This run uses the ASAP7 PDK with modified .lib files. The gates' delay, capacitance and power values were changed, so the results differ from those of the original ASAP7. The other PDK files (.lef, .gds, wire RC) are unchanged.

<file path="config.mk">
export PLATFORM = asap7
export DESIGN_NAME = cmn_clk_div
export DESIGN_NICKNAME = d
export VERILOG_FILES = /design/src/rtl/cmn_clk_div_pkg.sv /design/src/rtl/cmn_clk_div_cnt.sv /design/src/rtl/cmn_clk_div.sv
export SDC_FILE = /design/constraint.sdc
export NUM_CORES = 1
export LEC_CHECK = 0
export BUFFER_PORTS_ARGS = -buffer_cell BUFx2_ASAP7_75t_R
export CAP_MARGIN = 20
export CORE_MARGIN = 1.5
export CORE_UTILIZATION = 28
export CORNER = WC
export CTS_BUF_LIST = BUFx2_ASAP7_75t_R BUFx4_ASAP7_75t_R BUFx8_ASAP7_75t_R
export CTS_CLUSTER_DIAMETER = 15
export CTS_CLUSTER_SIZE = 25
export DETAILED_ROUTE_END_ITERATION = 10
export SYNTH_ARGS = -nofsm -noshare
export SYNTH_HDL_FRONTEND = slang
export SYNTH_SLANG_ARGS = --single-unit
export WC_NLDM_LIB_FILES = /design/modified/asap7sc7p5t_AO_RVT_SS_nldm_211120.lib /design/modified/asap7sc7p5t_INVBUF_RVT_SS_nldm_220122.lib /design/modified/asap7sc7p5t_OA_RVT_SS_nldm_211120.lib /design/modified/asap7sc7p5t_SIMPLE_RVT_SS_nldm_211120.lib /design/modified/asap7sc7p5t_SEQ_RVT_SS_nldm_220123.lib
</file>
<file path="constraint.sdc">
# times in ps, capacitances in fF
create_clock -name clk -period 1173 [get_ports clk]
set_clock_uncertainty 10 [all_clocks]
set_input_delay 117.3 -clock clk [delete_from_list [all_inputs] [get_ports clk]]
set_output_delay 117.3 -clock clk [all_outputs]
set_load 1 [all_outputs]
</file>
<file path="src/rtl/cmn_clk_div_pkg.sv">
`default_nettype none
// +----------------------------------------------------------------------------+
// | cmn_clk_div_pkg : shared types and helpers for the programmable divider   |
// | Revision 1.0                                                               |
// +----------------------------------------------------------------------------+
package cmn_clk_div_pkg;

   typedef enum logic [1:0] {
      IDLE  = 2'd0,
      RUN   = 2'd1,
      DRAIN = 2'd2
   } cmn_clk_div_state_t;

   localparam int unsigned MIN_DIV = 2;

   // Number of high cycles in a period of n source clocks.
   function automatic int unsigned half_hi(input int unsigned n);
      return (n + 1) >> 1;
   endfunction

endpackage
`default_nettype wire

</file>
<file path="src/rtl/cmn_clk_div_cnt.sv">
`default_nettype none
// +----------------------------------------------------------------------------+
// | cmn_clk_div_cnt : period counter with wrap detect and high/low compare     |
// | Revision 1.0                                                               |
// +----------------------------------------------------------------------------+
module cmn_clk_div_cnt
   import cmn_clk_div_pkg::*;
#(
   parameter int unsigned CNT_W = 8
) (
   input  logic             clk,
   input  logic             rst_n,
   input  logic             adv,
   input  logic             clr,
   input  logic [CNT_W-1:0] cur_div,
   input  logic [CNT_W-1:0] nxt_div,
   output logic             wrap,
   output logic             hi_nxt
);

   logic [CNT_W-1:0] cnt_q;
   logic [CNT_W-1:0] cnt_d;

   // hi_nxt judges the count about to be registered against the divisor that
   // will govern it, so a divisor change lands cleanly on the period start.
   always_comb begin
      wrap   = (cnt_q == (cur_div - CNT_W'(1)));
      cnt_d  = cnt_q;
      if (clr || (adv && wrap)) begin
         cnt_d = '0;
      end else if (adv) begin
         cnt_d = cnt_q + CNT_W'(1);
      end
      hi_nxt = (32'(cnt_d) < half_hi(32'(nxt_div)));
   end

   always_ff @(posedge clk or negedge rst_n) begin
      if (!rst_n) begin
         cnt_q <= '0;
      end else begin
         cnt_q <= cnt_d;
      end
   end

endmodule
`default_nettype wire

</file>
<file path="src/rtl/cmn_clk_div.sv">
`default_nettype none
// +----------------------------------------------------------------------------+
// | cmn_clk_div : glitch-free programmable integer clock divider with strobes  |
// | Optional rise counter enabled by macro CMN_CLK_DIV_STATS_EN.               |
// | Revision 1.0                                                               |
// +----------------------------------------------------------------------------+
module cmn_clk_div
   import cmn_clk_div_pkg::*;
#(
   parameter int unsigned CNT_W   = 8,
   parameter int unsigned RST_DIV = 2
) (
   input  logic             clk,
   input  logic             rst_n,
   input  logic             en,
   input  logic             div_req_valid,
   output logic             div_req_ready,
   input  logic [CNT_W-1:0] div_req_val,
   output logic             clk_div_out,
   output logic             rise_stb,
   output logic             fall_stb,
   output logic             busy,
   output logic             div_err,
   output logic [31:0]      rise_cnt
);

   cmn_clk_div_state_t state_q, state_d;
   logic [CNT_W-1:0]   cur_div_q, cur_div_d;
   logic [CNT_W-1:0]   pend_div_q, pend_div_d;
   logic               pend_valid_q, pend_valid_d;
   logic               out_q, out_d;
   logic               rise_q, rise_d;
   logic               fall_q, fall_d;
   logic               err_q, err_d;

   logic               xfer;
   logic               legal;
   logic               load;
   logic [CNT_W-1:0]   nxt_div;
   logic               adv;
   logic               clr;
   logic               wrap;
   logic               hi_nxt;

   cmn_clk_div_cnt #(
      .CNT_W (CNT_W)
   ) u_cnt (
      .clk     (clk),
      .rst_n   (rst_n),
      .adv     (adv),
      .clr     (clr),
      .cur_div (cur_div_q),
      .nxt_div (nxt_div),
      .wrap    (wrap),
      .hi_nxt  (hi_nxt)
   );

   always_comb begin
      xfer         = div_req_valid && !pend_valid_q;
      legal        = (32'(div_req_val) >= MIN_DIV);
      load         = pend_valid_q && ((state_q == IDLE) || wrap);
      nxt_div      = load ? pend_div_q : cur_div_q;

      state_d      = state_q;
      cur_div_d    = cur_div_q;
      pend_div_d   = pend_div_q;
      pend_valid_d = pend_valid_q;
      err_d        = xfer && !legal;
      adv          = 1'b0;
      clr          = 1'b0;
      out_d        = 1'b0;

      if (load) begin
         cur_div_d    = pend_div_q;
         pend_valid_d = 1'b0;
      end
      if (xfer && legal) begin
         pend_div_d   = div_req_val;
         pend_valid_d = 1'b1;
      end

      case (state_q)
         IDLE: begin
            clr = 1'b1;
            if (en) begin
               state_d = RUN;
               out_d   = hi_nxt;
            end
         end
         RUN, DRAIN: begin
            // A wrap with en low ends the run; no new period is started.
            if (wrap && !en) begin
               state_d = IDLE;
               clr     = 1'b1;
            end else begin
               state_d = en ? RUN : DRAIN;
               adv     = 1'b1;
               out_d   = hi_nxt;
            end
         end
         default: begin
            state_d = IDLE;
            clr     = 1'b1;
         end
      endcase

      rise_d = out_d && !out_q;
      fall_d = !out_d && out_q;
   end

   always_ff @(posedge clk or negedge rst_n) begin
      if (!rst_n) begin
         state_q      <= IDLE;
         cur_div_q    <= CNT_W'(RST_DIV);
         pend_div_q   <= '0;
         pend_valid_q <= 1'b0;
         out_q        <= 1'b0;
         rise_q       <= 1'b0;
         fall_q       <= 1'b0;
         err_q        <= 1'b0;
      end else begin
         state_q      <= state_d;
         cur_div_q    <= cur_div_d;
         pend_div_q   <= pend_div_d;
         pend_valid_q <= pend_valid_d;
         out_q        <= out_d;
         rise_q       <= rise_d;
         fall_q       <= fall_d;
         err_q        <= err_d;
      end
   end

   assign clk_div_out   = out_q;
   assign rise_stb      = rise_q;
   assign fall_stb      = fall_q;
   assign div_err       = err_q;
   assign busy          = (state_q != IDLE);
   assign div_req_ready = !pend_valid_q;

`ifdef CMN_CLK_DIV_STATS_EN
   logic [31:0] rise_cnt_q;
   logic [31:0] rise_cnt_d;

   always_comb begin
      rise_cnt_d = rise_cnt_q + {31'd0, rise_d};
   end

   always_ff @(posedge clk or negedge rst_n) begin
      if (!rst_n) begin
         rise_cnt_q <= '0;
      end else begin
         rise_cnt_q <= rise_cnt_d;
      end
   end

   assign rise_cnt = rise_cnt_q;
`else
   assign rise_cnt = '0;
`endif

endmodule
`default_nettype wire
</file>
<file path="asap7_excerpts/config.mk">
# Some lines of asap7/config.mk
# A value set with ?= is a default, which the design's own settings replace.
export DONT_USE_CELLS          = *x1p*_ASAP7* *xp*_ASAP7*
export DONT_USE_CELLS          += SDF* ICG*
export IO_PLACER_H             ?= M4
export IO_PLACER_V             ?= M5
export PLACE_DENSITY ?= 0.60
export MIN_ROUTING_LAYER       ?= M2
export MIN_CLK_ROUTING_LAYER   ?= M4
export MAX_ROUTING_LAYER       ?= M7
</file>
<file path="asap7_excerpts/tech.lef">
# Some lines of asap7/lef/asap7_tech_1x_201209.lef
LAYER M1
  TYPE ROUTING ;
  DIRECTION VERTICAL ;
  PITCH 0.036 ;
  WIDTH 0.018 ;
END M1
LAYER M2
  TYPE ROUTING ;
  DIRECTION HORIZONTAL ;
  WIDTH 0.018 ;
  PITCH 0.045 0.036 ;
END M2
LAYER M3
  TYPE ROUTING ;
  DIRECTION VERTICAL ;
  PITCH 0.036 ;
  WIDTH 0.018 ;
END M3
LAYER M4
  TYPE ROUTING ;
  DIRECTION HORIZONTAL ;
  PITCH 0.048 ;
  WIDTH 0.024 ;
END M4
LAYER M5
  TYPE ROUTING ;
  DIRECTION VERTICAL ;
  PITCH 0.048 ;
  WIDTH 0.024 ;
END M5
LAYER M6
  TYPE ROUTING ;
  DIRECTION HORIZONTAL ;
  PITCH 0.064 ;
  WIDTH 0.032 ;
END M6
LAYER M7
  TYPE ROUTING ;
  DIRECTION VERTICAL ;
  PITCH 0.064 ;
  WIDTH 0.032 ;
  TYPE ROUTING ;
  DIRECTION VERTICAL ;
END M7
# Some lines of asap7/lef/asap7sc7p5t_28_R_1x_220121a.lef
SITE asap7sc7p5t
  CLASS CORE ;
  SIZE 0.054 BY 0.270 ;
END asap7sc7p5t
</file>
<file path="asap7_excerpts/setRC.tcl">
# Some lines of asap7/setRC.tcl
# Resistance in kohm and capacitance in fF, per um of wire. Final timing uses extracted values instead.
set_layer_rc -layer M2 -resistance 4.62311E-02 -capacitance 1.84542E-01
set_layer_rc -layer M3 -resistance 3.63251E-02 -capacitance 1.53955E-01
set_layer_rc -layer M4 -resistance 2.03083E-02 -capacitance 1.89434E-01
set_layer_rc -layer M5 -resistance 1.93005E-02 -capacitance 1.71593E-01
set_layer_rc -layer M6 -resistance 1.18619E-02 -capacitance 1.76146E-01
set_layer_rc -layer M7 -resistance 1.25311E-02 -capacitance 1.47030E-01
set_wire_rc -signal -resistance 3.23151E-02 -capacitance 1.73323E-01
set_wire_rc -clock -resistance 5.13971E-02 -capacitance 1.44549E-01
</file>
<file path="asap7_excerpts/modified/cells.lib">
/* modified .lib (not the original values) */
/* An excerpt, not the whole library; the values are the modified ones that the flow read. It holds,
   for a selection of cell families, the type with the most instances after synthesis of the first
   run. It also covers part of the worst setup path after synthesis of the first run. Delay tables
   are given for some arcs of that path, cut to the rows and columns near its slews and loads. Of an
   arc's conditions, only those that set its delay on the path are kept. The other tables are
   samples, cut to their first index points. All files have the units and conditions of the first.
   Other cells, attributes and tables are omitted. */
/* /design/modified/asap7sc7p5t_AO_RVT_SS_nldm_211120.lib (modified) */
library (asap7sc7p5t_AO_RVT_SS_nldm_211120) {
  delay_model : table_lookup;
  capacitive_load_unit (1,ff);
  leakage_power_unit : "1pW";
  time_unit : "1ps";
  voltage_unit : "1V";
  nom_voltage : 0.63;
  lu_table_template (delay_template_7x7_x1) {
    variable_1 : input_net_transition;
    variable_2 : total_output_net_capacitance;
  }
  cell (AO21x1_ASAP7_75t_R) {
    area : 0.08748;
    leakage_power () {
      value : 2217.84;
    }
    pin (Y) {
      direction : output;
      function : "(A1 * A2) + (B)";
      timing () {
        related_pin : "A1";
        timing_sense : positive_unate;
        timing_type : combinational;
        cell_rise (delay_template_7x7_x1) {
          index_1 ("20, 40");
          index_2 ("0.72, 1.44");
          values ( \
            "30.1886, 35.7407", \
            "34.8472, 40.4689" \
          );
        }
      }
    }
    pin (A1) {
      direction : input;
      capacitance : 0.509361;
    }
    pin (A2) {
      direction : input;
      capacitance : 0.522969;
    }
    pin (B) {
      direction : input;
      capacitance : 0.52385;
    }
  }
}
/* /design/modified/asap7sc7p5t_INVBUF_RVT_SS_nldm_220122.lib (modified) */
library (asap7sc7p5t_INVBUF_RVT_SS_nldm_211120) {
  lu_table_template (delay_template_7x7_x1) {
    variable_1 : input_net_transition;
    variable_2 : total_output_net_capacitance;
  }
  power_lut_template (power_template_7x7_x1) {
    variable_1 : input_transition_time;
    variable_2 : total_output_net_capacitance;
  }
  cell (BUFx2_ASAP7_75t_R) {
    area : 0.0729;
    leakage_power () {
      value : 2753.41;
    }
    pin (Y) {
      direction : output;
      function : "A";
      timing () {
        related_pin : "A";
        timing_sense : positive_unate;
        timing_type : combinational;
        cell_rise (delay_template_7x7_x1) {
          index_1 ("5, 10, 20");
          index_2 ("1.44, 2.88, 5.76");
          values ( \
            "21.7223, 26.4373, 35.0352", \
            "23.4107, 28.1468, 36.6563", \
            "26.6083, 31.3017, 39.9075" \
          );
        }
      }
      internal_power () {
        related_pin : "A";
        rise_power (power_template_7x7_x1) {
          index_1 ("5, 10, 20");
          index_2 ("1.44, 2.88");
          values ( \
            "0.0780524, 0.0816075", \
            "0.0769734, 0.0804093", \
            "0.0745993, 0.0775109" \
          );
        }
      }
    }
    pin (A) {
      direction : input;
      capacitance : 0.48624;
    }
  }
  cell (INVx1_ASAP7_75t_R) {
    area : 0.04374;
    leakage_power () {
      value : 876.876;
    }
    pin (Y) {
      direction : output;
      function : "!A";
      timing () {
        related_pin : "A";
        timing_sense : negative_unate;
        timing_type : combinational;
        cell_rise (delay_template_7x7_x1) {
          index_1 ("5, 10");
          index_2 ("0.72, 1.44, 2.88");
          values ( \
            "11.8239, 17.4017, 28.4157", \
            "13.9295, 19.5459, 30.5724" \
          );
        }
      }
    }
    pin (A) {
      direction : input;
      capacitance : 0.71767;
    }
  }
}
/* /design/modified/asap7sc7p5t_OA_RVT_SS_nldm_211120.lib (modified) */
library (asap7sc7p5t_OA_RVT_SS_nldm_211120) {
  lu_table_template (delay_template_7x7_x1) {
    variable_1 : input_net_transition;
    variable_2 : total_output_net_capacitance;
  }
  cell (OA21x2_ASAP7_75t_R) {
    area : 0.10206;
    leakage_power () {
      value : 2420.81;
    }
    pin (Y) {
      direction : output;
      function : "(A1 * B) + (A2 * B)";
    }
    pin (A1) {
      direction : input;
      capacitance : 0.471965;
    }
    pin (A2) {
      direction : input;
      capacitance : 0.49949;
    }
    pin (B) {
      direction : input;
      capacitance : 0.489079;
    }
  }
  cell (OAI21x1_ASAP7_75t_R) {
    area : 0.11664;
    pin (Y) {
      direction : output;
      function : "(!A1 * !A2) + (!B)";
      timing () {
        related_pin : "A1";
        timing_sense : negative_unate;
        timing_type : combinational;
        cell_rise (delay_template_7x7_x1) {
          index_1 ("20, 40, 80, 160");
          index_2 ("1.44, 2.88, 5.76");
          values ( \
            "37.774, 52.2695, 80.8172", \
            "47.47, 61.8094, 90.5694", \
            "60.8807, 80.2486, 111.381", \
            "78.8825, 104.319, 145.113" \
          );
        }
      }
    }
    pin (A1) {
      direction : input;
      capacitance : 0.945981;
    }
    pin (A2) {
      direction : input;
      capacitance : 0.804418;
    }
    pin (B) {
      direction : input;
      capacitance : 1.07416;
    }
  }
}
/* /design/modified/asap7sc7p5t_SIMPLE_RVT_SS_nldm_211120.lib (modified) */
library (asap7sc7p5t_SIMPLE_RVT_SS_nldm_211120) {
  lu_table_template (delay_template_7x7_x1) {
    variable_1 : input_net_transition;
    variable_2 : total_output_net_capacitance;
  }
  power_lut_template (power_template_7x7_x1) {
    variable_1 : input_transition_time;
    variable_2 : total_output_net_capacitance;
  }
  cell (AND2x2_ASAP7_75t_R) {
    area : 0.08748;
    leakage_power () {
      value : 1964.86;
    }
    pin (Y) {
      direction : output;
      function : "(A * B)";
    }
    pin (A) {
      direction : input;
      capacitance : 0.492246;
    }
    pin (B) {
      direction : input;
      capacitance : 0.539427;
    }
  }
  cell (AND3x4_ASAP7_75t_R) {
    area : 0.20412;
    pin (Y) {
      direction : output;
      function : "(A * B * C)";
      timing () {
        related_pin : "B";
        timing_sense : positive_unate;
        timing_type : combinational;
        cell_rise (delay_template_7x7_x1) {
          index_1 ("80, 160");
          index_2 ("2.88, 5.76, 11.52");
          values ( \
            "54.9231, 61.3465, 72.07", \
            "66.7093, 73.3205, 84.2174" \
          );
        }
      }
    }
    pin (A) {
      direction : input;
      capacitance : 1.02262;
    }
    pin (B) {
      direction : input;
      capacitance : 0.976404;
    }
    pin (C) {
      direction : input;
      capacitance : 1.01145;
    }
  }
  cell (NAND2x1_ASAP7_75t_R) {
    area : 0.08748;
    leakage_power () {
      value : 958.706;
    }
    pin (Y) {
      direction : output;
      function : "(!A) + (!B)";
      timing () {
        related_pin : "A";
        timing_sense : negative_unate;
        timing_type : combinational;
        cell_rise (delay_template_7x7_x1) {
          index_1 ("5, 10, 20");
          index_2 ("0.72, 1.44, 2.88");
          values ( \
            "17.8135, 23.4619, 34.5208", \
            "19.7702, 25.4671, 36.5719", \
            "23.9802, 29.6425, 40.7476" \
          );
        }
      }
      internal_power () {
        related_pin : "B";
        rise_power (power_template_7x7_x1) {
          index_1 ("5, 10");
          index_2 ("0.72, 1.44, 2.88");
          values ( \
            "0.125416, 0.129338, 0.132192", \
            "0.120265, 0.125177, 0.128579" \
          );
        }
      }
    }
    pin (A) {
      direction : input;
      capacitance : 0.832409;
    }
    pin (B) {
      direction : input;
      capacitance : 0.832;
    }
  }
  cell (NOR2x1_ASAP7_75t_R) {
    area : 0.08748;
    leakage_power () {
      value : 1122.6;
    }
    pin (Y) {
      direction : output;
      function : "(!A * !B)";
      timing () {
        related_pin : "A";
        timing_sense : negative_unate;
        timing_type : combinational;
        cell_rise (delay_template_7x7_x1) {
          index_1 ("5, 10, 20");
          index_2 ("0.72, 1.44, 2.88");
          values ( \
            "20.0804, 26.7765, 40.0226", \
            "22.4306, 29.1764, 42.477", \
            "26.4992, 33.2954, 46.6769" \
          );
        }
      }
    }
    pin (A) {
      direction : input;
      capacitance : 0.855587;
    }
    pin (B) {
      direction : input;
      capacitance : 0.869645;
    }
  }
  cell (OR3x1_ASAP7_75t_R) {
    area : 0.08748;
    pin (Y) {
      direction : output;
      function : "(A) + (B) + (C)";
      timing () {
        related_pin : "B";
        timing_sense : positive_unate;
        timing_type : combinational;
        cell_rise (delay_template_7x7_x1) {
          index_1 ("20, 40, 80");
          index_2 ("1.44, 2.88");
          values ( \
            "26.1999, 34.4045", \
            "31.3916, 39.5943", \
            "38.2734, 46.5351" \
          );
        }
      }
    }
    pin (A) {
      direction : input;
      capacitance : 0.686474;
    }
    pin (B) {
      direction : input;
      capacitance : 0.638629;
    }
    pin (C) {
      direction : input;
      capacitance : 0.63928;
    }
  }
  cell (OR4x1_ASAP7_75t_R) {
    area : 0.10206;
    leakage_power () {
      value : 1301.52;
    }
    pin (Y) {
      direction : output;
      function : "(A) + (B) + (C) + (D)";
    }
    pin (A) {
      direction : input;
      capacitance : 0.692485;
    }
    pin (B) {
      direction : input;
      capacitance : 0.63735;
    }
    pin (C) {
      direction : input;
      capacitance : 0.632316;
    }
    pin (D) {
      direction : input;
      capacitance : 0.656183;
    }
  }
  cell (TIEHIx1_ASAP7_75t_R) {
    area : 0.04374;
    leakage_power () {
      value : 1.00438;
    }
    pin (H) {
      direction : output;
      function : "1";
    }
  }
  cell (XOR2x1_ASAP7_75t_R) {
    area : 0.17496;
    pin (Y) {
      direction : output;
      function : "(A * !B) + (!A * B)";
      timing () {
        related_pin : "A";
        timing_sense : positive_unate;
        timing_type : combinational;
        when : "!B";
        cell_rise (delay_template_7x7_x1) {
          index_1 ("40, 80, 160, 320");
          index_2 ("0.72, 1.44, 2.88");
          values ( \
            "55.1974, 62.6929, 77.1291", \
            "68.5839, 76.0597, 90.4295", \
            "87.1998, 94.6825, 108.941", \
            "112.196, 120.256, 134.595" \
          );
        }
      }
    }
    pin (A) {
      direction : input;
      capacitance : 1.3935;
    }
    pin (B) {
      direction : input;
      capacitance : 1.40112;
    }
  }
  cell (XOR2x2_ASAP7_75t_R) {
    area : 0.16038;
    leakage_power () {
      value : 3258.61;
    }
    pin (Y) {
      direction : output;
      function : "(A * !B) + (!A * B)";
    }
    pin (A) {
      direction : input;
      capacitance : 0.838782;
    }
    pin (B) {
      direction : input;
      capacitance : 0.892144;
    }
  }
}
/* /design/modified/asap7sc7p5t_SEQ_RVT_SS_nldm_220123.lib (modified) */
library (asap7sc7p5t_SEQ_RVT_SS_nldm_220123) {
  lu_table_template (delay_template_7x7) {
    variable_1 : input_net_transition;
    variable_2 : total_output_net_capacitance;
  }
  power_lut_template (passive_power_template_7x1) {
    variable_1 : input_transition_time;
  }
  cell (DFFASRHQNx1_ASAP7_75t_R) {
    area : 0.37908;
    leakage_power () {
      value : 6166.76;
    }
    pin (QN) {
      direction : output;
      function : "IQN";
      timing () {
        related_pin : "CLK";
        timing_sense : non_unate;
        timing_type : rising_edge;
        cell_rise (delay_template_7x7) {
          index_1 ("5, 10, 20");
          index_2 ("2.88, 5.76");
          values ( \
            "111.578, 137.24", \
            "113.709, 139.37", \
            "117.996, 143.657" \
          );
        }
      }
    }
    pin (CLK) {
      direction : input;
      capacitance : 0.512099;
      internal_power () {
        when : "(!D * !RESETN * !SETN * !QN)";
        rise_power (passive_power_template_7x1) {
          index_1 ("5, 10, 20");
          values ( \
            "0.157078, 0.155915, 0.154072" \
          );
        }
      }
    }
    pin (D) {
      direction : input;
      capacitance : 0.622817;
    }
    pin (RESETN) {
      direction : input;
      capacitance : 0.830749;
    }
    pin (SETN) {
      direction : input;
      capacitance : 1.21116;
    }
    ff (IQN,IQNN) {
      clear : "!SETN";
      clocked_on : "CLK";
      next_state : "!D";
      preset : "!RESETN";
    }
  }
}
</file>
# results with the modified .lib
### After elaboration in Yosys (flattened, before gate mapping)

Cells that the tools add are included.

* flip-flop bits (word level): 31
* bits of input ports: 12
* output and inout port bits: 38

* add/sub/neg operators: 3
* magnitude comparators: 2
* equal/unequal tests: 4
* muxes and demuxes: 16
* reductions and logical operators: 19

Operators by type and width (count)
* $lt A8 B31 Y1: 1
* $mux W8: 3
* $add A8 B1 Y9 const B: 1
* $add A8 B1 Y8 const B: 1
* $eq A8 B8 Y1: 1
* $ge A8 B2 Y1 const B: 1
* $logic_and A1 B1 Y1: 8
* $mux W1: 8
* $sub A8 B1 Y8 const B: 1
* $mux W2: 3
* $logic_not A1 Y1: 5
* $pmux W2 S2: 1
* $reduce_bool A2 Y1: 2
* $eq A2 B1 Y1 const B: 1
* $eq A2 B2 Y1 const B: 1
* $logic_not A2 Y1: 1
* $logic_or A1 B1 Y1: 2
* $ne A2 B2 Y1 const B: 1
* $pmux W1 S2: 1
* $reduce_or A2 Y1: 1

### Depth between registers and ports, before layout

Gate-level depths: netlist of the first run.

* depth after elaboration: 13
* mapped depth: 14
* gate-level depth less buffers: 12

### Cells and area by module

A second synthesis of the first run with hierarchy kept.

* cells, all modules: 258
* area total of the unflattened synthesis: 33.592 um^2

Modules (own cells, without submodules)
* cmn_clk_div: instances 1, cells each 135, area each 17.540 um^2, sequential area each 8.719 um^2
* cmn_clk_div_cnt: instances 1, cells each 123, area each 16.053 um^2, sequential area each 3.033 um^2

### Least setup slack after synthesis of the first run

OpenSTA, ideal clock, no wires.

* path kind: flip-flop to flip-flop
* start point: register cur_div_q[3]
* end point: register rise_q (netlist: rise_stb)
* library setup time: 42.4 ps
* data arrival time: 827.7 ps
* data required time: 1120.6 ps
* setup slack: 292.8 ps
* stages on the path, launching flop included: 13
* path buffers: 0
* clock period less this slack: 880.2 ps
* path through: DFFASRHQNx1 -> XOR2x1 -> AND5x1 -> OR3x1 -> AND4x2 -> AOI21x1 -> OAI21x1 -> AND3x4 -> XOR2x1 -> OA222x2 -> AO21x1 -> OA21x2 -> OA21x2

* cells in the longest elaborated chain, start to end: 12
* elaborated cells between the ends (all ways): 20

RTL lines
* start, declared: RTL line cmn_clk_div.sv:28 `logic [CNT_W-1:0] cur_div_q, cur_div_d;`
* start signal, assigned: RTL line cmn_clk_div.sv:114 `cur_div_q <= CNT_W'(RST_DIV);`
* start signal, assigned: RTL line cmn_clk_div.sv:123 `cur_div_q <= cur_div_d;`
* parallel branches: the longest is 10 deep, another holds $lt A8 B31 Y1
* $pmux W1 S2 (*): RTL line cmn_clk_div.sv:82 `case (state_q)`
* $logic_and A1 B1 Y1 (*): RTL line cmn_clk_div.sv:107 `rise_d = out_d && !out_q;`
* via rise_d: RTL line cmn_clk_div.sv:32 `logic rise_q, rise_d;`
* end signal, assigned: RTL line cmn_clk_div.sv:127 `rise_q <= rise_d;`
* end, declared: RTL line cmn_clk_div.sv:32

Mark *: on every way through the listed nets, which the timed path passes.
A chain may end at the register's enable or synchronous reset.

### Final worst setup path of the first run

* start point: register cur_div_q[0]
* end point: register rise_q (netlist: rise_stb)

The elaborated chain is that of the path after synthesis.

### The excerpt's cells in the synthesized netlist of the first run

Instances and area
* BUFx2: count 37, area of all instances 2.697 um^2
* DFFASRHQNx1: count 31, area of all instances 11.751 um^2
* INVx1: count 30, area of all instances 1.312 um^2
* NAND2x1: count 21, area of all instances 1.837 um^2
* AO21x1: count 17, area of all instances 1.487 um^2
* OA21x2: count 14, area of all instances 1.429 um^2
* AND2x2: count 13, area of all instances 1.137 um^2
* XOR2x2: count 8, area of all instances 1.283 um^2
* OR4x1: count 8, area of all instances 0.816 um^2
* OR3x1: count 7, area of all instances 0.612 um^2
* OAI21x1: count 5, area of all instances 0.583 um^2
* NOR2x1: count 4, area of all instances 0.350 um^2
* XOR2x1: count 2, area of all instances 0.350 um^2
* AND3x4: count 1, area of all instances 0.204 um^2
* TIEHIx1: count 1, area of all instances 0.044 um^2
* types not in the excerpt (24): count 63, area of all instances 8.252 um^2
* total: count 262, area of all instances 34.146 um^2

### Worst setup path after synthesis of the first run, arc by arc

OpenSTA, ideal clock, no wires.

* path kind: flip-flop to flip-flop
* launch clock arrival: 0.0 ps

Arcs
* DFFASRHQNx1: arc CLK->QN, edge in and out rise->rise, input slew 0.0 ps, fanout 6, load capacitance 4.44 fF, arc delay 123.4 ps, arrival at the output 123.4 ps
* XOR2x1: arc A->Y, edge in and out rise->rise, input slew 95.7 ps, fanout 3, load capacitance 2.12 fF, arc delay 86.5 ps, arrival at the output 209.9 ps
* AND5x1: arc E->Y, edge in and out rise->rise, input slew 82.1 ps, fanout 1, load capacitance 0.63 fF, arc delay 67.3 ps, arrival at the output 277.2 ps
* OR3x1: arc B->Y, edge in and out rise->rise, input slew 24.0 ps, fanout 4, load capacitance 2.44 fF, arc delay 32.9 ps, arrival at the output 310.2 ps
* AND4x2: arc C->Y, edge in and out rise->rise, input slew 34.7 ps, fanout 5, load capacitance 3.50 fF, arc delay 65.0 ps, arrival at the output 375.2 ps
* AOI21x1: arc A2->Y, edge in and out rise->fall, input slew 40.6 ps, fanout 5, load capacitance 3.08 fF, arc delay 32.8 ps, arrival at the output 408.0 ps
* OAI21x1: arc A1->Y, edge in and out fall->rise, input slew 42.2 ps, fanout 6, load capacitance 4.78 fF, arc delay 81.9 ps, arrival at the output 489.9 ps
* AND3x4: arc B->Y, edge in and out rise->rise, input slew 126.7 ps, fanout 3, load capacitance 3.06 fF, arc delay 62.2 ps, arrival at the output 552.1 ps
* XOR2x1: arc B->Y, edge in and out rise->rise, input slew 24.7 ps, fanout 1, load capacitance 0.46 fF, arc delay 46.2 ps, arrival at the output 598.3 ps
* OA222x2: arc A2->Y, edge in and out rise->rise, input slew 39.2 ps, fanout 1, load capacitance 0.51 fF, arc delay 82.9 ps, arrival at the output 681.3 ps
* AO21x1: arc A1->Y, edge in and out rise->rise, input slew 29.6 ps, fanout 1, load capacitance 0.49 fF, arc delay 30.6 ps, arrival at the output 711.9 ps
* OA21x2: arc B->Y, edge in and out rise->rise, input slew 15.6 ps, fanout 3, load capacitance 2.11 fF, arc delay 57.4 ps, arrival at the output 769.3 ps
* OA21x2: arc A1->Y, edge in and out rise->rise, input slew 37.0 ps, fanout 1, load capacitance 0.62 fF, arc delay 58.4 ps, arrival at the output 827.7 ps

* data arrival time: 827.7 ps
* data required time: 1120.6 ps
* setup slack: 292.8 ps

# results with the modified .lib
==> results of run 1 <==
registers in the layout, indices dropped and copies added (netlist names):
| signal | count |
|---|---|
| clk_div_out | 1 |
| cur_div_q | 8 |
| div_err | 1 |
| fall_stb | 1 |
| pend_div_q | 8 |
| pend_valid_q | 1 |
| rise_stb | 1 |
| state_q | 2 |
| u_cnt.cnt_q | 8 |
where the power goes:
part	switching, mW	internal (mW)	leakage [nW]
logic	0.0330	0.0263	266
registers	0.0133	0.0238	112
clock network	0.00978	0.00450	17.1
layer usage:
| layer | global-route usage [%] | vias up |
|---|---|---|
| M1 | - | 872 |
| M2 | 9.237 | 1247 |
| M3 | 8.042 | 125 |
| M4 | 1.383 | 36 |
| M5 | 1.276 | 0 |
| M6 | 0 | 0 |
| M7 | 0 | - |
worst paths after layout:
check | slack (ps) | cells after the start | startpoint | endpoint
max | 164 | 12 | cur_div_q[0] | rise_stb
min | 52 | 2 | div_req_valid | div_err
max reg2reg | 164 | 12 | cur_div_q[0] | rise_stb
min reg2reg | 105 | 1 | pend_div_q[4] | cur_div_q[4]
max in group asynchronous | 981 | 1 | rst_n | cur_div_q[1]
min in group asynchronous | 66 | 1 | rst_n | pend_div_q[0]
cells in the final DEF (no fill, tap or decap), types with 2 or more instances in the layout:
cell         instances
TIELOx1             32
DFFASRHQNx1         31
TIEHIx1             31
INVx1               30
NAND2x1             21
AO21x1              17
BUFx2               17
OA21x2              14
AND2x2              13
OR4x1                8
AOI21x1              8
XOR2x2               8
OR3x1                7
XNOR2x2              7
AOI211x1             6
OA211x2              6
BUFx4                6
OAI21x1              5
AO32x1               4
AND4x1               4
AND3x1               4
OR2x2                4
NOR2x1               4
XNOR2x1              2
XOR2x1               2
AO221x1              2
cell families after synthesis:
| logic type | count (synthesis) | share of synthesized area (%) |
|---|---|---|
| buffers and inverters | 72 | 13.62 |
| xor gates and xnor gates | 19 | 9.095 |
| DFF | 31 | 34.42 |
| other | 2 | 0.2562 |
| AOI/OAI and AO/OA | 65 | 21.65 |
| and+or+nand+nor | 73 | 20.96 |
metrics by stage:
stage | power [mW] | instances | instance area, um2 | setup slack (ps)
2_1_floorplan | 0.09115 | 323 | 36.81 | 292.8
4_1_cts | 0.1117 | 386 | 37.81 | 169.3
5_1_grt | 0.1171 | 386 | 37.81 | 134.5
3_5_place_dp | 0.09705 | 378 | 37.05 | 174.9
6_report | 0.1111 | 386 | 37.81 | 164.2
3_3_place_gp | 0.09680 | 378 | 37.05 | 186.3
area by class of cell:
cell class / instances / area share [%]
clock buffer: 6 / 1.620
timing repair buffer: 17 / 3.278
multi-input combinational: 157 / 46.70
tie: 63 / 7.289
tap: 80 / 6.170
sequential: 31 / 31.08
clock inverter: 2 / 0.3857
inverter: 30 / 3.471
==> out/summary.txt, run 1 <==
Final Core Density: 31.78%
Distinct cell type count after synthesis: 39
Storage cell area: 11.75 um2
Post-route ant nets: 0
Worst hold slack: 52.18 ps
VDD IR max: 0.0009926 V
Worst path max stage delay: 167 ps
CORE AREA: 119.0 um2
First drt pass iteration count: 4
CP top delay family: compound AO/OA/AOI/OAI gates
Chip height: 14.04 um
Seq/Total Area, Yosys: 34.42%
Synth Instances: 262
Die Width: 14.04 um
Post-CTS setup repair buffer count: 0
I/O pin cnt: 50
Power per standard cell area: 2939 nW/um2
CTS Buf Count: 5
Avg Vias per Cell: 5.907
CTS Buffer Depth: 2
Crit Path Max Fanout: 11
Synth area leaders: DFFASRHQNx1 (34%), BUFx2 (7.9%), NAND2x1 (5.4%), AO21x1 (4.4%), OA21x2 (4.2%)
Wire length per cell: 1.692 um
Hold crit path type: primary input to flop
Final Hold Fails: 0
Critical path buffers and inverters: 0
CTS H-Tree Depth: 2
LEAKAGE: 394.8 nW
Hold_buf cts: 0
Initial Utilization: 28.70%
Resized Gates After CTS: 0
CP Capture Type: flop
Syn Std Cell Area: 34.15 um2
Multi-input logic area: 17.66 um2
TritonCTS clock tree: done
Top cells by count, synth: BUFx2 (37), DFFASRHQNx1 (31), INVx1 (30)
Type of the worst setup path: flop to flop
Seq cells post-synth: 31
Status: finished clean
Avg Inst Size Synth: 0.1303 um2
Crit start category: flop
Total global-route track usage: 4.087%
Worst-Skew Late Latency: 70 ps
Area leader, netlist: DFFASRHQNx1
Ys async rst share: 100.0%
Top Metal Used: M5
PortBufs: 17
Final GP Congestion: 0.5376
Die area: 197.2 um2
Setup violations, final: 0
Post-Route Setup TNS: 0 ps
Max Cap Viol: 0
Final max-slew violation count: 0
# clock sinks: 31
Cell with the most instances after synthesis: BUFx2
Tmin final: 1009 ps
Post-synth top area share: 34.42%
Primary FF master, synth: DFFASRHQNx1
Slowest stage cell, crit path: DFFASRHQNx1
Starting DRT DRC Count: 45
Remaining DRCs: 0
Worst-path clk slew: 31 ps
Vias in the first global route: 2123
YS warnings: 1
Fillers: 573
Slew headroom: 32.23%
First-pass GRT wire length: 1052 um
Vias: 2280
Clk Tree Root Cell: BUFx4
Antenna cell count: 0
Row count: 40
Grt ovf: 0
Slew @ Worst Pin: 216.9 ps
M4 routed WL: 44 um
RSZ-0062 raised after global routing: no
Tcrit/Tclk final: 86.00%
Hpwl dp: 518.3 um
WP data arrival: 1036 ps
Max Clock Freq: 991.3 MHz
WL M2: 267 um
Largest net degree at the start of global routing: 32
Routed wl M3: 312 um
Final WL: 653 um
Fin nets: 317
Critical Path RT: 1200 ps
Fraction of layout cells with a size suffix above 1: 27.45%
P&R area growth vs syn: 10.72%
Crit path cell chain: AND5x2 > XNOR2x1 > AO22x2 > AOI21x1 > AOI21x1 > OAI21x1 > AND3x4 > XOR2x1 > OA222x2 > AO21x1 > OA21x2 > OA21x2
No activity file was read; power rests on OpenSTA's default activity.
==> run 2: changes to the inputs <==
==> constraint.sdc (replaced) <==
# times in ps, capacitances in fF
create_clock -name clk -period 1300 [get_ports clk]
set_clock_uncertainty 10 [all_clocks]
set_input_delay 130 -clock clk [delete_from_list [all_inputs] [get_ports clk]]
set_output_delay 130 -clock clk [all_outputs]
set_load 1 [all_outputs]
# results with the modified .lib
==> run 2 against run 1 <==
Against the previous run: wire length decreased by 0.46%; via count is essentially flat; count of clock-buffer cells in the layout decreased by 1; first-iteration DRC count up 42%; setup slack improved by 130 ps; clock power is 7% lower; power is 9.5% lower; register-to-register slack improved by 130 ps; die area is the same; sequential share of layout area is essentially flat; largest cell class unchanged.
==> out/summary.txt, run 2 (synthesis gave the netlist of run 1 again) <==
Status: finished clean
Vias in the first global route: 2076
Power per standard cell area: 2660 nW/um2
Crit path cell chain: AND5x2 > XNOR2x1 > AO22x2 > AOI21x1 > AOI21x1 > OAI21x1 > AND3x4 > XOR2x1 > OA222x2 > AO21x1 > OA21x2 > OA21x2
TritonCTS clock tree: done
PortBufs: 17
Crit path launch: cur_div_q[0]
Largest net degree at the start of global routing: 32
Placed instance area: 37.05 um2
Worst R2R Path Depth: 12
Worst path max stage delay: 169 ps
Vias: 2282
Post-CTS setup repair buffer count: 0
Most common cell after layout, fill and taps aside: TIELOx1
LEAKAGE: 394.2 nW
Max Clock Freq: 991.6 MHz
R2R Path Start: cur_div_q[0]
Slew headroom: 31.03%
Total global-route track usage: 4.034%
CORE AREA: 119.0 um2
Hold_buf cts: 0
Worst-Skew Late Latency: 71 ps
First drt pass iteration count: 4
Crit start category: flop
Crit Path Max Fanout: 11
Row count: 40
Final Instance Area: 37.79 um2
Most frequent cells in the layout: TIELOx1 (32), DFFASRHQNx1 (31), TIEHIx1 (31)
RSZ-0062 raised after global routing: no
Grt ovf: 0
Avg Vias per Cell: 5.912
Tmin final: 1008 ps
Max Cap Viol: 0
WP data arrival: 1037 ps
Die area: 197.2 um2
CTS Buffer Depth: 2
Final Core Density: 31.76%
First-pass GRT wire length: 1038 um
R2R Setup Slk: 292 ps
Setup violations, final: 0
Fin nets: 317
Resized Gates After CTS: 0
Final Hold Fails: 0
I/O pin cnt: 50
Worst-path clk slew: 34 ps
Slew @ Worst Pin: 220.7 ps
Starting DRT DRC Count: 64
Pre-CTS WS: 300.7 ps
Type of the worst setup path: flop to flop
Post-route ant nets: 0
Hold crit path type: primary input to flop
Hpwl dp: 518.7 um
Post-Route Setup TNS: 0 ps
Antenna cell count: 0
CP Capture Type: flop
Final GP Congestion: 0.5376
Clk Tree Root Cell: BUFx4
Biggest regs: cur_div_q x8, pend_div_q x8, u_cnt.cnt_q x8
VDD IR max: 0.0008742 V
Wire length per cell: 1.684 um
Chip height: 14.04 um
Worst r2r dst: rise_stb
Slowest stage cell, crit path: DFFASRHQNx1
Initial Utilization: 28.70%
P&R area growth vs syn: 10.68%
Fraction of layout cells with a size suffix above 1: 27.45%
Final max-slew violation count: 0
Remaining DRCs: 0
Overall Power: 0.1005 mW
CTS H-Tree Depth: 2
Final setup margin: 291.5 ps
Tcrit/Tclk final: 77.57%
Critical Path RT: 1328 ps
CTS Buf Count: 5
Die Width: 14.04 um
# clock sinks: 31
Final WL: 650 um
Crit path to: rise_stb
==> run 2: cell types whose count changed in the layout (fill, tap and decap cells not counted), sizes merged <==
cell / previous run / this run
BUF: 23 / 22
INV: 32 / 33
==> run 2: worst max-delay path: cells and delay by family, from the launching register on <==
kind,cells,cell delay [ps]
xor+xnor,2,96
compound gates,8,546
simple gates,2,150
flops,1,169
==> run 2: report_power, final <==
group	internal, mW	switching [mW]	total (mW)
clock network	0.00372	0.00958	0.0133
registers	0.0215	0.0120	0.0335
logic	0.0238	0.0296	0.0537
==> run 2: area by class of cell <==
cell class | instances | area [um2]
clock buffer | 5 | 0.5103
timing repair buffer | 17 | 1.239
fill | 580 | 81.18
tap | 80 | 2.333
tie | 63 | 2.756
clock inverter | 3 | 0.2333
sequential | 31 | 11.75
inverter | 30 | 1.312
multi-input combinational | 157 | 17.66
==> run 2: routing by layer <==
metal | wire length (um) | GRT usage (%) | vias to the layer above
M7 | 0 | 0 | -
M6 | 0 | 0 | 0
M5 | 28 | 1.276 | 0
M4 | 47 | 1.363 | 34
M3 | 312 | 7.827 | 134
M2 | 261 | 9.237 | 1244
M1 | - | - | 870
==> run 2: how the worst min path moves through the flow <==
stage | startpoint | slack, ps | to | cells after the start
detailed placement | clk_div_out | 107 | fall_stb | 1
CTS | div_req_valid | 63 | div_err | 2
floorplan | rst_n | 71 | cur_div_q[1] | 0
finish | div_req_valid | 64 | div_err | 2
global placement | clk_div_out | 107 | fall_stb | 1
global route | div_req_valid | 63 | div_err | 2
==> run 2: through the flow <==
stage / std cells / hold WS [ps]
after global routing: 386 / 62.70
after floorplan: 323 / 70.73
after global placement: 378 / 106.9
final: 386 / 63.54
after CTS: 386 / 62.81
after detailed placement: 378 / 107.3
